`config.mk`:
```
export PLATFORM = asap7
export DESIGN_NAME = reg_file
export DESIGN_NICKNAME = d
export VERILOG_FILES = /design/src/rtl/reg_file.sv
export SDC_FILE = /design/constraint.sdc
export NUM_CORES = 1
export LEC_CHECK = 0
export BUFFER_PORTS_ARGS = -buffer_cell BUFx2_ASAP7_75t_R
export CAP_MARGIN = 20
export CELL_PAD_IN_SITES_DETAIL_PLACEMENT = 0
export CELL_PAD_IN_SITES_GLOBAL_PLACEMENT = 1
export CORE_ASPECT_RATIO = 1.1
export CORE_UTILIZATION = 53
export CORNER = BC
export DETAILED_ROUTE_END_ITERATION = 10
export GPL_TIMING_DRIVEN = 0
export PLACE_DENSITY_LB_ADDON = 0.1
export SLEW_MARGIN = 20
export SYNTH_ARGS = -nofsm -noshare
export SYNTH_HDL_FRONTEND = slang
export SYNTH_SLANG_ARGS = --single-unit
```
`constraint.sdc`:
```
# times in ps, capacitances in fF
create_clock -name CLK -period 370 [get_ports CLK]
set_input_delay 18.5 -clock CLK [delete_from_list [all_inputs] [get_ports CLK]]
set_output_delay 18.5 -clock CLK [all_outputs]
set_load 0.5 [all_outputs]
```
`src/rtl/reg_file.sv`:
```
// 8 x 8-bit register file, two combinational read ports and one write port behind a one-entry write-back register.
// Define REGFILE_WB_BYPASS_EN to forward the pending write-back data on a read hit instead of raising STALL.
module reg_file (
  input  logic       CLK,
  input  logic       RESET,
  input  logic [7:0] IN,
  input  logic [2:0] INADDRESS,
  input  logic       WRITE,
  input  logic [2:0] OUT1ADDRESS,
  input  logic [2:0] OUT2ADDRESS,
  output logic [7:0] OUT1,
  output logic [7:0] OUT2,
  output logic       STALL,
  output logic       WBVALID
);

  logic [7:0] regs [8];
  logic       wbValid;
  logic [2:0] wbAddr;
  logic [7:0] wbData;
  logic       hit1;
  logic       hit2;

  // Each edge retires the old write-back entry into the array and captures the new write.
  always_ff @(posedge CLK or negedge RESET) begin
    if (!RESET) begin
      for (int i = 0; i < 8; i++) begin
        regs[i] <= 8'h00;
      end
      wbValid <= 1'b0;
      wbAddr  <= 3'd0;
      wbData  <= 8'h00;
    end else begin
      if (wbValid) begin
        regs[wbAddr] <= wbData;
      end
      wbValid <= WRITE;
      if (WRITE) begin
        wbAddr <= INADDRESS;
        wbData <= IN;
      end
    end
  end

  assign hit1    = wbValid && (wbAddr == OUT1ADDRESS);
  assign hit2    = wbValid && (wbAddr == OUT2ADDRESS);
  assign WBVALID = wbValid;

`ifdef REGFILE_WB_BYPASS_EN
  assign OUT1  = hit1 ? wbData : regs[OUT1ADDRESS];
  assign OUT2  = hit2 ? wbData : regs[OUT2ADDRESS];
  assign STALL = 1'b0;
`else
  // Without forwarding the array value is stale on a hit, so the consumer is told to wait.
  assign OUT1  = regs[OUT1ADDRESS];
  assign OUT2  = regs[OUT2ADDRESS];
  assign STALL = hit1 || hit2;
`endif

endmodule

```
# Word-level counts from Yosys, hierarchy flattened
# Cells that the tools add are included.
[totals] reg_bits=76 inputBits=20 wordCells=33
[op_classes] magnitude_cmp=4 eq_ne=2 n_mux=9 n_bitwise=3 n_reduce_logical=4
[ops] operator="64-bit bitwise mux" n=1
[ops] operator="8-bit binary-select mux with 3-bit select" n=2
[ops] operator="8-bit two-way mux" n=5
[ops] operator="8-bit demux with 3-bit select" n=1
[ops] operator="4-bit >= comparator, second input constant" n=3
[ops] operator="3-bit NOT with 4-bit output" n=3
[ops] operator="3-bit == test" n=2
[ops] operator="4-bit by 1-bit < comparator with 1-bit output, second input constant" n=1
[ops] operator="1-bit logical AND" n=3
[ops] operator="1-bit logical OR" n=1

# Longest topological paths before layout
# Gate-level depths: netlist (run 1).
[logic_depth] ltp_word=6 depth_mapped=7 mapped_depth_nobuf=4

# Worst setup path after synthesis (run 1)
# OpenSTA, ideal clock, no wires.
[synth_timing] kind="register to register" startpoint="reg wbValid, in the netlist WBVALID" endpoint="reg regs[21] in the netlist's numbering" setup_time_ps=14.6 arrival_time_ps=146.8 required_ps=355.4 path_slack_ps=208.6 stages_incl_launch_ff=7 n_path_buf=2 period_less_slack_ps=161.4 path_cell_list="DFFASRHQNx1 > NOR2x2 > AND3x1 > BUFx6f > BUFx6f > NAND2x1 > OA21x2"
[synth_lines] item="start: declaration" line_no="18" rtl="logic wbValid;"
[synth_lines] item="start signal: assignment" line_no="30" rtl="wbValid <= 1'b0;"
[synth_lines] item="start signal: assignment" line_no="37" rtl="wbValid <= WRITE;"
[synth_lines] item="end signal: indexed assignment" line_no="35" rtl="regs[wbAddr] <= wbData;"
[synth_lines] item="end: declaration" line_no="17" rtl="logic [7:0] regs [8];"

# Worst setup path after layout (run 1)
[layout_timing] startpoint="reg wbAddr[1]" endpoint="out STALL"
[layout_between] elab_chain_len=3
[layout_lines] item="start: declaration" line_no="19" rtl="logic [2:0] wbAddr;"
[layout_lines] item="start signal: assignment" line_no="31" rtl="wbAddr <= 3'd0;"
[layout_lines] item="start signal: assignment" line_no="39" rtl="wbAddr <= INADDRESS;"
[layout_lines] item="3-bit == test (on tied branches)" line_no="45, 46"
[layout_lines] item="1-bit logical AND (on tied branches)" line_no="45, 46"
[layout_lines] item="1-bit logical OR (*)" line_no="57" rtl="assign STALL = hit1 || hit2;"
[layout_lines] item="end: declaration" line_no="13" rtl="output logic STALL,"
# Mark *: on every way between the ends. The rest lies on a longest branch, timed or not.

==> results of run 1 <==
## cells in the final DEF (no fill, tap or decap), types with 6 or more instances in the layout
cell type	n
NAND2x1	97
BUFx2	85
DFFASRHQNx1	76
TIEHIx1	76
OA211x2	64
AND2x2	37
INVx1	36
OA21x2	33
AOI21x1	32
OR4x1	19
NOR2x1	16
BUFx6f	11
AO21x1	11
BUFx4	9
XOR2x2	6
AND3x1	6
## cell type report
class / instances / area [sq um]
Fill cell: 693 / 44.0
Tap cell: 86 / 2.51
Buffer: 38 / 4.36
Inverter: 38 / 1.71
Clock inverter: 3 / 0.233
Sequential cell: 76 / 28.8
Timing Repair Buffer: 65 / 5.23
Multi-Input combinational cell: 325 / 32.5
Tie cell: 76 / 3.32
Clock buffer: 12 / 1.46
## logic make-up after synthesis
kind of cell	Yosys count	share of synthesized area, %
AO/OA/AOI/OAI	140	23.0
other	1	0.0649
XOR/XNOR	6	1.43
AND/OR/NAND/NOR	179	23.8
buffers and inverters	76	8.99
flip-flops	76	42.7
## power breakdown
part           switching (mW)  total (mW)  internal [mW]
Combinational           0.172       0.365          0.193
Sequential             0.0785       0.499          0.421
Clock                   0.110       0.212          0.102
## worst max-delay path: cells and delay by family, from the launching register on
kind,cells,cell delay (ps)
XOR/XNOR,1,26
flip-flops,1,47
buffers and inverters,2,37
AO/OA/AOI/OAI,1,16
AND/OR/NAND/NOR,1,17
## repair_timing
item	4_1_cts	5_1_grt
hold buffers	28	0
endpoints found under the hold margin	31	0
setup buffers	0	0
## state kept, by name, summed over array words and instances (netlist names)
register	flops
wbAddr	3
wbData	8
regs	64
WBVALID	1
## worst paths after layout
kind                                    endpoint  slack (ps)  depth (start not counted)
setup reg to reg            regs[30]$_DFFE_PN0P_         194                          6
hold / removal             wbData[0]$_DFFE_PN0P_         0.2                          4
hold reg to reg             regs[42]$_DFFE_PN0P_          43                          1
setup / recovery                           STALL         160                          5
max in group asynchronous   regs[30]$_DFFE_PN0P_         323                          5
min in group CLK           wbData[0]$_DFFE_PN0P_           4                          4
## layer usage
| metal | part of all wire, % | vias to the layer above |
|---|---|---|
| M7 | 0 | - |
| M6 | 0 | 0 |
| M5 | 1.5 | 2 |
| M4 | 9.9 | 30 |
| M3 | 51 | 319 |
| M2 | 37 | 2884 |
| M1 | - | 1839 |
==> results by group, run 1 <==
Outcome
  – Status: completed

STA
  – Post-route worst hold slack: 0.164 ps
  – Setup repair after global routing missed its margin: false
  – Count of final setup violators: 0
  – Headroom to the max-slew limit: 79.6%
  – Number of max-slew violations in the final report: 0
  – Number of endpoints with negative hold slack in the final report: 0
  – Setup slack after layout: 160 ps
  – Clock Skews: 3.40 ps
  – Setup tns final: 0 ps
  – Final Cycle Share: 56.7%
  – Post-route minimum period: 210 ps
  – Tightest Pin Transition: 65.2 ps
  – Maximum clock frequency: 4.77 GHz

Synth
  – Library cell with the largest summed area after synthesis: DFFASRHQNx1
  – Synthesized area per cell: 0.141 sq um
  – Flip-flop and latch count after synthesis: 76
  – Area contributors post-synth: DFFASRHQNx1, NAND2x1, OA211x2
  – Count of synthesis-stage warnings from yosys: 1
  – Syn Inst Count: 478
  – Async set-or-reset flop fraction in the synthesized netlist: 100%
  – Cell variety after synth: 21
  – Most instantiated flip-flop cell in the synthesis netlist: DFFASRHQNx1
  – Top-area cell type share of the netlist area: 42.7%
  – Top cell types by occurrence after synthesis: NAND2x1, DFFASRHQNx1, OA211x2
  – Cell with the most instances after synthesis: NAND2x1
  – Synthesized cell area: 67.4 sq um
  – Portion of the post-synthesis area used by sequential elements: 42.7%

Floorplanning
  – Initial core utilization: 54.3%
  – Horiz. Die Dim: 12.8 um
  – Placeable Area: 124 sq um
  – Die height: 13.8 um
  – Number of cell rows: 43
  – Number of top-level pins: 38
  – Total die area: 176 sq um

Pwr
  – Power Density: 13400 nW/um^2
  – Reported leakage power: 43.9 nW
  – Highest ir drop seen on vdd: 0.00638 V
  – Sum of internal, switching and leakage power: 1.08 mW

Critical path
  – Critical R2R Launch: WBVALID$_DFF_PN0_
  – CP Data Arrival Time: 191 ps
  – Cell-by-cell trace of the critical path: BUFx3, XOR2x2, AND3x1, OA21x2, BUFx2
  – Endpoint type of the worst setup path: primary output
  – Crit Path Class: register to primary output
  – Slowest-stage cell, CP: DFFASRHQNx1
  – Beginning of the critical path: wbAddr[1]$_DFFE_PN0P_
  – Crit-path max FO: 10
  – Req. time, crit path: 352 ps
  – Crit path largest cell delay: 47 ps
  – Sort of element at the start of the critical path: register

Worst hold path
  – Hold crit path type: primary input to asynchronous set/reset pin

Clocking
  – Maximum clock insertion buffer count: 2
  – Number of cells upsized or downsized after cts: 0
  – Insertion delay to the later sink of the worst-skew pair: 48 ps
  – Clock Tree Root: BUFx4
  – Clock tree from TritonCTS: done
  – Number of buffers added by the clock tree synthesis step: 9
  – CTS sink cnt: 76
  – Clock slew at the register clock pins of the worst setup and hold paths: 19 ps
  – Number of levels in the clock H-tree: 3

Detailed routing
  – M4 wire length: 156 um
  – Starting DRC count in detailed routing: 129
  – M3 layer wire length in the routed design: 811 um
  – Post-route DRC violation count: 0
  – Total wirelength of the detailed-routed design: 1580 um
  – Per-cell routed wire length: 2.20 um
  – Number of vias in the routed layout: 5074
  – Routed vias/inst: 7.06
  – Total iterations of the first detailed-routing run: 4
  – Post-DRT Antenna Nets: 0
  – M2 wire length: 591 um

Global routing
  – M2 layer usage reported by global route: 26.4%
  – Routing usage on M3: 23.4%
  – Pin count of the biggest net entering global routing: 32
  – Via count of the first global-routing pass: 4638
  – Aggregate global-route resource usage: 11.2%
  – First-pass GRT wire length: 2460 um
  – Most crowded layer after global routing: M2
  – Global routing M4 resource utilization: 2.65%
  – GRT Residual Overflow: 0

Job
  – Total of max-cap violations: 0

Placed design
  – Half-perimeter wire length after placement: 1160 um
  – Port buffer count: 35
  – Placement Setup Slack: 199 ps
  – Placed cells: 676
  – Weighted congestion at the end of routability-driven global placement: 0.622
  – Total placed instance area: 76.4 sq um

Final layout
  – Proportion of layout cells with a drive suffix above 1: 41.2%
  – Count of nets after finishing: 649
  – Area growth, synth to finish: 18.9%
  – Finished Cell Area: 80.2 sq um
  – Non-filler instance count after layout: 719
  – Core occupancy in the finished layout: 64.6%
  – Diode count: 0
No activity file was read; power rests on OpenSTA's default activity.
==> inputs of run 2 (changes only) <==
Settings changed: CORE_UTILIZATION 53 to 45.
Clock period 370 ps to 180 ps, I/O delays scaled along.
==> results by group, run 2 (synthesis results as in run 1) <==
Critical path
  – Crit path largest cell delay: 44 ps (was 47 ps)
  – CP Data Arrival Time: 178 ps (was 191 ps)
  – Sort of element at the start of the critical path: register (unchanged)
  – Req. time, crit path: 171 ps (was 352 ps)
  – Crit Path Class: register to primary output (unchanged)
  – Crit-path max FO: 6 (was 10)
  – Cell-by-cell trace of the critical path: BUFx6f, XOR2x2, AND3x1, OA21x2, BUFx3 (was BUFx3, XOR2x2, AND3x1, OA21x2, BUFx2)
  – Slowest-stage cell, CP: DFFASRHQNx1 (unchanged)
  – Endpoint type of the worst setup path: primary output (unchanged)

Clocking
  – Clock Tree Root: BUFx4 (unchanged)
  – CTS sink cnt: 76 (unchanged)
  – Maximum clock insertion buffer count: 2 (unchanged)
  – Number of levels in the clock H-tree: 3 (unchanged)
  – Number of buffers added by the clock tree synthesis step: 9 (unchanged)
  – Insertion delay to the later sink of the worst-skew pair: 48 ps (about the same)
  – Clock slew at the register clock pins of the worst setup and hold paths: 18 ps (was 19 ps)
  – Clock tree from TritonCTS: done (unchanged)

STA
  – Setup tns final: -62.5 ps (was 0 ps)
  – Tightest Pin Transition: 85.8 ps (was 65.2 ps)
  – Setup slack after layout: -6.89 ps (was 160 ps)
  – Clock Skews: 2.99 ps (was 3.40 ps)
  – Headroom to the max-slew limit: 73.2% (was 79.6%)
  – Maximum clock frequency: 5.35 GHz
  – Count of final setup violators: 17 (was 0)
  – Number of max-slew violations in the final report: 0 (unchanged)
  – Final Cycle Share: 104%
  – Post-route minimum period: 187 ps
  – Number of endpoints with negative hold slack in the final report: 0 (unchanged)
  – Post-route worst hold slack: 2.53 ps (was 0.164 ps)
  – Setup repair after global routing missed its margin: true (was false)

Detailed routing
  – Post-DRT Antenna Nets: 0 (unchanged)
  – Post-route DRC violation count: 0 (unchanged)
  – Number of vias in the routed layout: 5387 (was 5074)
  – Per-cell routed wire length: 2.23 um (was 2.20 um)
  – Total wirelength of the detailed-routed design: 1730 um (was 1580 um)
  – Routed vias/inst: 6.95 (was 7.06)
  – Starting DRC count in detailed routing: 105 (was 129)
  – Total iterations of the first detailed-routing run: 4 (unchanged)

Final layout
  – Largest reg by FF count: regs (unchanged)
  – Count of nets after finishing: 697 (was 649)
  – Proportion of layout cells with a drive suffix above 1: 45.4% (was 41.2%)
  – Area growth, synth to finish: 26.5% (was 18.9%)
  – Storage element area: 28.8 sq um (unchanged)
  – Largest registers ranked by flip-flop count: regs x64, wbData x8, wbAddr x3 (unchanged)
  – Core occupancy in the finished layout: 57.9% (was 64.6%)
  – Number of fill cells in the layout: 840 (was 693)
  – Area taken by multi-input logic gates: 32.5 sq um (unchanged)
  – Most frequent cells in the layout: NAND2x1, BUFx2, DFFASRHQNx1, TIEHIx1, OA211x2 (unchanged)
  – Flip-flop count of the largest register after layout: 64 (unchanged)
  – Most common library cell in the layout ignoring fill and taps: NAND2x1 (unchanged)
  – Diode count: 0 (unchanged)
  – Finished Cell Area: 85.3 sq um (was 80.2 sq um)

Global routing
  – GRT Residual Overflow: 0 (unchanged)
  – Pin count of the biggest net entering global routing: 29 (was 32)
  – Via count of the first global-routing pass: 4809 (was 4638)
  – First-pass GRT wire length: 2620 um (was 2460 um)
  – Aggregate global-route resource usage: 10.7% (was 11.2%)

Worst hold path
  – Hold crit path type: primary input to asynchronous set/reset pin (unchanged)

Placed design
  – Port buffer count: 35 (unchanged)
  – Total placed instance area: 76.7 sq um (was 76.4 sq um)
  – Weighted congestion at the end of routability-driven global placement: 0.603 (was 0.622)
  – Half-perimeter wire length after placement: 1230 um (was 1160 um)

Pwr
  – Power Density: 28000 nW/um^2 (was 13400 nW/um^2)
  – Reported leakage power: 48.2 nW (was 43.9 nW)
  – Highest ir drop seen on vdd: 0.00651 V (was 0.00638 V)

Floorplanning
  – Number of cell rows: 47 (was 43)
  – Horiz. Die Dim: 13.7 um (was 12.8 um)
  – Total die area: 203 sq um (was 176 sq um)
  – Initial core utilization: 45.8% (was 54.3%)
  – Number of top-level pins: 38 (unchanged)
  – Die height: 14.8 um (was 13.8 um)
  – Placeable Area: 147 sq um (was 124 sq um)

Job
  – Total of max-cap violations: 0 (unchanged)

Outcome
  – Violations in the final reports: negative setup slack
  – Status: complete, but fails checks (was completed)
[run 2: changes by cell type in the layout (fill, tap and decap cells not counted), sizes merged]
cell  previous run  this run
BUF            115       166
INV             41        38
[run 2: critical path, delay by kind of cell (launching register included)]
kind,cells,cell delay (ps)
simple gates,1,17
xor+xnor,1,24
compound gates,1,15
flops,1,44
buf+inv,2,29
[run 2: metrics by stage]
step                instances  setup slack [ps]  total power [mW]
global placement          682              9.59              1.76
detailed placement        684              9.22              1.78
floorplan                 553              18.6              1.62
CTS                       766             -9.27              2.38
global route              775             -14.4              2.45
finish                    775             -6.89              2.39
[run 2: worst paths after layout]
path                                  startpoint                    end  slack, ps  depth (start not counted)
max                        wbAddr[2]$_DFFE_PN0P_                  STALL         -7                          5
min                                        RESET   regs[53]$_DFFE_PN0P_          3                          5
max reg2reg                    WBVALID$_DFF_PN0_   regs[61]$_DFFE_PN0P_          3                          5
min reg2reg                 regs[13]$_DFFE_PN0P_   regs[13]$_DFFE_PN0P_         45                          1
max in group asynchronous                  RESET    regs[2]$_DFFE_PN0P_        130                          6
min in group CLK                           IN[2]  wbData[2]$_DFFE_PN0P_          7                          5
[run 2: layout make-up]
class | instances | share of cell area (%)
Multi-Input combinational cell | 325 | 38.1
Inverter | 38 | 2.00
Tie cell | 76 | 3.90
Buffer | 37 | 5.42
Tap cell | 94 | 3.21
Timing Repair Buffer | 114 | 11.4
Clock buffer | 15 | 2.20
Sequential cell | 76 | 33.8
[run 2: per-layer routing]
metal,vias to the layer above,global-route usage [%],wire (um)
M7,-,0,0
M4,43,2.35,154
M5,2,2.82,46
M6,0,0,0
M3,356,21.5,878
M1,1935,-,-
M2,3051,25.3,646
[run 2: what timing repair did]
item	in CTS	in global routing
pin swaps	64	36
endpoints found under the hold margin	36	0
endpoints found under the setup margin	17	51
hold buffers	41	0
gates resized for setup	21	2
setup buffers	26	10
[run 2: report_power, final]
part / internal, mW / switching (mW) / total [mW]
clock network: 0.257 / 0.220 / 0.477
logic: 0.500 / 0.397 / 0.897
registers: 0.865 / 0.148 / 1.01
==> inputs of run 3 (changes only) <==
Clock period 180 ps to 165 ps, I/O delays scaled along.
==> results by group, run 3 (synthesis results as in run 1) <==
Outcome
  – Status: complete, but fails checks (unchanged)
  – Violations in the final reports: negative setup slack (unchanged)

Clocking
  – Clock tree from TritonCTS: done (unchanged)
  – Insertion delay to the later sink of the worst-skew pair: 48 ps (about the same)
  – Number of buffers added by the clock tree synthesis step: 9 (unchanged)
  – Clock Tree Root: BUFx4 (unchanged)
  – CTS sink cnt: 76 (unchanged)
  – Maximum clock insertion buffer count: 2 (unchanged)
  – Clock slew at the register clock pins of the worst setup and hold paths: 18 ps (about the same)
  – Number of levels in the clock H-tree: 3 (unchanged)

STA
  – Number of max-slew violations in the final report: 0 (unchanged)
  – Maximum clock frequency: 5.38 GHz
  – Final Cycle Share: 113%
  – Tightest Pin Transition: 87.1 ps (was 85.8 ps)
  – Headroom to the max-slew limit: 72.8% (was 73.2%)
  – Number of endpoints with negative hold slack in the final report: 0 (unchanged)
  – Setup slack after layout: -20.7 ps (was -6.89 ps)
  – Setup repair after global routing missed its margin: true (unchanged)
  – Clock Skews: 3.41 ps (was 2.99 ps)
  – Setup tns final: -783 ps (was -62.5 ps)
  – Post-route minimum period: 186 ps
  – Count of final setup violators: 65 (was 17)

Detailed routing
  – Post-route DRC violation count: 0 (unchanged)
  – Per-cell routed wire length: 2.21 um (was 2.23 um)
  – Routed vias/inst: 6.91 (was 6.95)
  – Starting DRC count in detailed routing: 98 (was 105)
  – Post-DRT Antenna Nets: 0 (unchanged)
  – Total iterations of the first detailed-routing run: 4 (unchanged)
  – Number of vias in the routed layout: 5375 (was 5387)
  – Total wirelength of the detailed-routed design: 1720 um (was 1730 um)

Critical path
  – Worst r2r path cells: 9 (was 5)
  – Critical R2R Launch: wbAddr[2]$_DFFE_PN0P_ (was WBVALID$_DFF_PN0_)
  – CP Data Arrival Time: 177 ps (was 178 ps)
  – Crit-path max FO: 3 (was 6)
  – Req. time, crit path: 157 ps (was 171 ps)
  – Worst reg-to-reg setup slack: -17 ps (was 3 ps)
  – Endpoint type of the worst setup path: primary output (unchanged)
  – Terminus of the critical flop-to-flop path: regs[20]$_DFFE_PN0P_ (was regs[61]$_DFFE_PN0P_)
  – Sort of element at the start of the critical path: register (unchanged)
  – Crit Path Class: register to primary output (unchanged)

Global routing
  – First-pass GRT wire length: 2610 um (was 2620 um)
  – Pin count of the biggest net entering global routing: 29 (unchanged)
  – Via count of the first global-routing pass: 4851 (was 4809)
  – Aggregate global-route resource usage: 10.6% (was 10.7%)
  – GRT Residual Overflow: 0 (unchanged)

Final layout
  – Area growth, synth to finish: 29.0% (was 26.5%)
  – Diode count: 0 (unchanged)
  – Proportion of layout cells with a drive suffix above 1: 47.2% (was 45.4%)
  – Largest registers ranked by flip-flop count: regs x64, wbData x8, wbAddr x3 (unchanged)
  – Count of nets after finishing: 700 (was 697)
  – Flip-flop count of the largest register after layout: 64 (unchanged)
  – Largest reg by FF count: regs (unchanged)
  – Most common library cell in the layout ignoring fill and taps: NAND2x1 (unchanged)
  – Most frequent cells in the layout: NAND2x1, BUFx2, DFFASRHQNx1, TIEHIx1, OA211x2 (unchanged)
  – Finished Cell Area: 87.0 sq um (was 85.3 sq um)

Pwr
  – Reported leakage power: 50.6 nW (was 48.2 nW)
  – Highest ir drop seen on vdd: 0.00709 V (was 0.00651 V)
  – Sum of internal, switching and leakage power: 2.64 mW (was 2.39 mW)
  – Power Density: 30300 nW/um^2 (was 28000 nW/um^2)

Floorplanning
  – Number of top-level pins: 38 (unchanged)
  – Initial core utilization: 45.8% (unchanged)
  – Placeable Area: 147 sq um (unchanged)
  – Number of cell rows: 47 (unchanged)
  – Die height: 14.8 um (unchanged)
  – Total die area: 203 sq um (unchanged)
  – Horiz. Die Dim: 13.7 um (unchanged)

Worst hold path
  – Hold crit path type: primary input to asynchronous set/reset pin (unchanged)

Placed design
  – Weighted congestion at the end of routability-driven global placement: 0.603 (unchanged)
  – Port buffer count: 35 (unchanged)
  – Total placed instance area: 76.7 sq um (unchanged)
  – Half-perimeter wire length after placement: 1230 um (unchanged)

Job
  – Total of max-cap violations: 0 (unchanged)
[run 3: cell types whose count changed in the layout (fill, tap and decap cells not counted), sizes merged]
cell,before,now
BUF,166,169
[run 3: how the worst max path moves through the flow]
| stage | cells after the start | start | endpoint |
|---|---|---|---|
| 4_1_cts | 5 | wbAddr[1]$_DFFE_PN0P_ | STALL |
| 3_5_place_dp | 6 | WBVALID$_DFF_PN0_ | regs[21]$_DFFE_PN0P_ |
| 6_report | 4 | regs[6]$_DFFE_PN0P_ | OUT2[6] |
| 2_1_floorplan | 6 | WBVALID$_DFF_PN0_ | regs[21]$_DFFE_PN0P_ |
| 5_1_grt | 5 | wbAddr[0]$_DFFE_PN0P_ | STALL |
| 3_3_place_gp | 5 | WBVALID$_DFF_PN0_ | regs[61]$_DFFE_PN0P_ |
[run 3: report_power, final]
part | total (mW) | switching (mW) | internal [mW] | leakage (nW)
logic | 1.01 | 0.440 | 0.568 | 39.9
registers | 1.11 | 0.166 | 0.944 | 9.13
clock network | 0.519 | 0.238 | 0.281 | 1.53
total | 2.64 | 0.844 | 1.79 | 50.6
[run 3: layer usage]
layer / vias up / global-route usage, % / routed length (um)
M4: 40 / 2.59 / 159
M6: 0 / 0 / 0
M1: 1941 / - / -
M7: - / 0 / 0
M2: 3073 / 25.1 / 644
M5: 0 / 2.80 / 40
M3: 321 / 21.5 / 878
[run 3: worst max-delay path: stages (launching register included)]
cell	delay, ps
DFFASRHQNx1	52
NAND2x1	9
OA211x2	28
OR4x1	27
BUFx3	13
[run 3: per-stage QoR]
stage	util [%]	worst slack (ps)	instances	hold WS [ps]
after floorplan	-	3.58	553	-8.65
after global placement	51.6	-5.41	682	13.8
after detailed placement	52.0	-5.78	684	13.9
after CTS	58.2	-23.5	776	1.73
after global routing	59.1	-27.2	778	0.377
final	59.1	-20.7	778	1.69
[run 3: final cells by class]
cell class,count,area [sq um]
Buffer,35,4.34
Sequential cell,76,28.8
Clock buffer,15,1.88
Timing Repair Buffer,119,10.5
Fill cell,834,60.3
Tie cell,76,3.32
Multi-Input combinational cell,325,33.7
Inverter,38,1.71
Tap cell,94,2.74
[run 3: repair_timing]
action	in CTS	in global routing
hold endpoints to repair	36	0
hold buffers	41	0
pin swaps	65	38
setup endpoints to repair	57	75
setup buffers	36	3
cloned	2	0
resized for setup	35	21
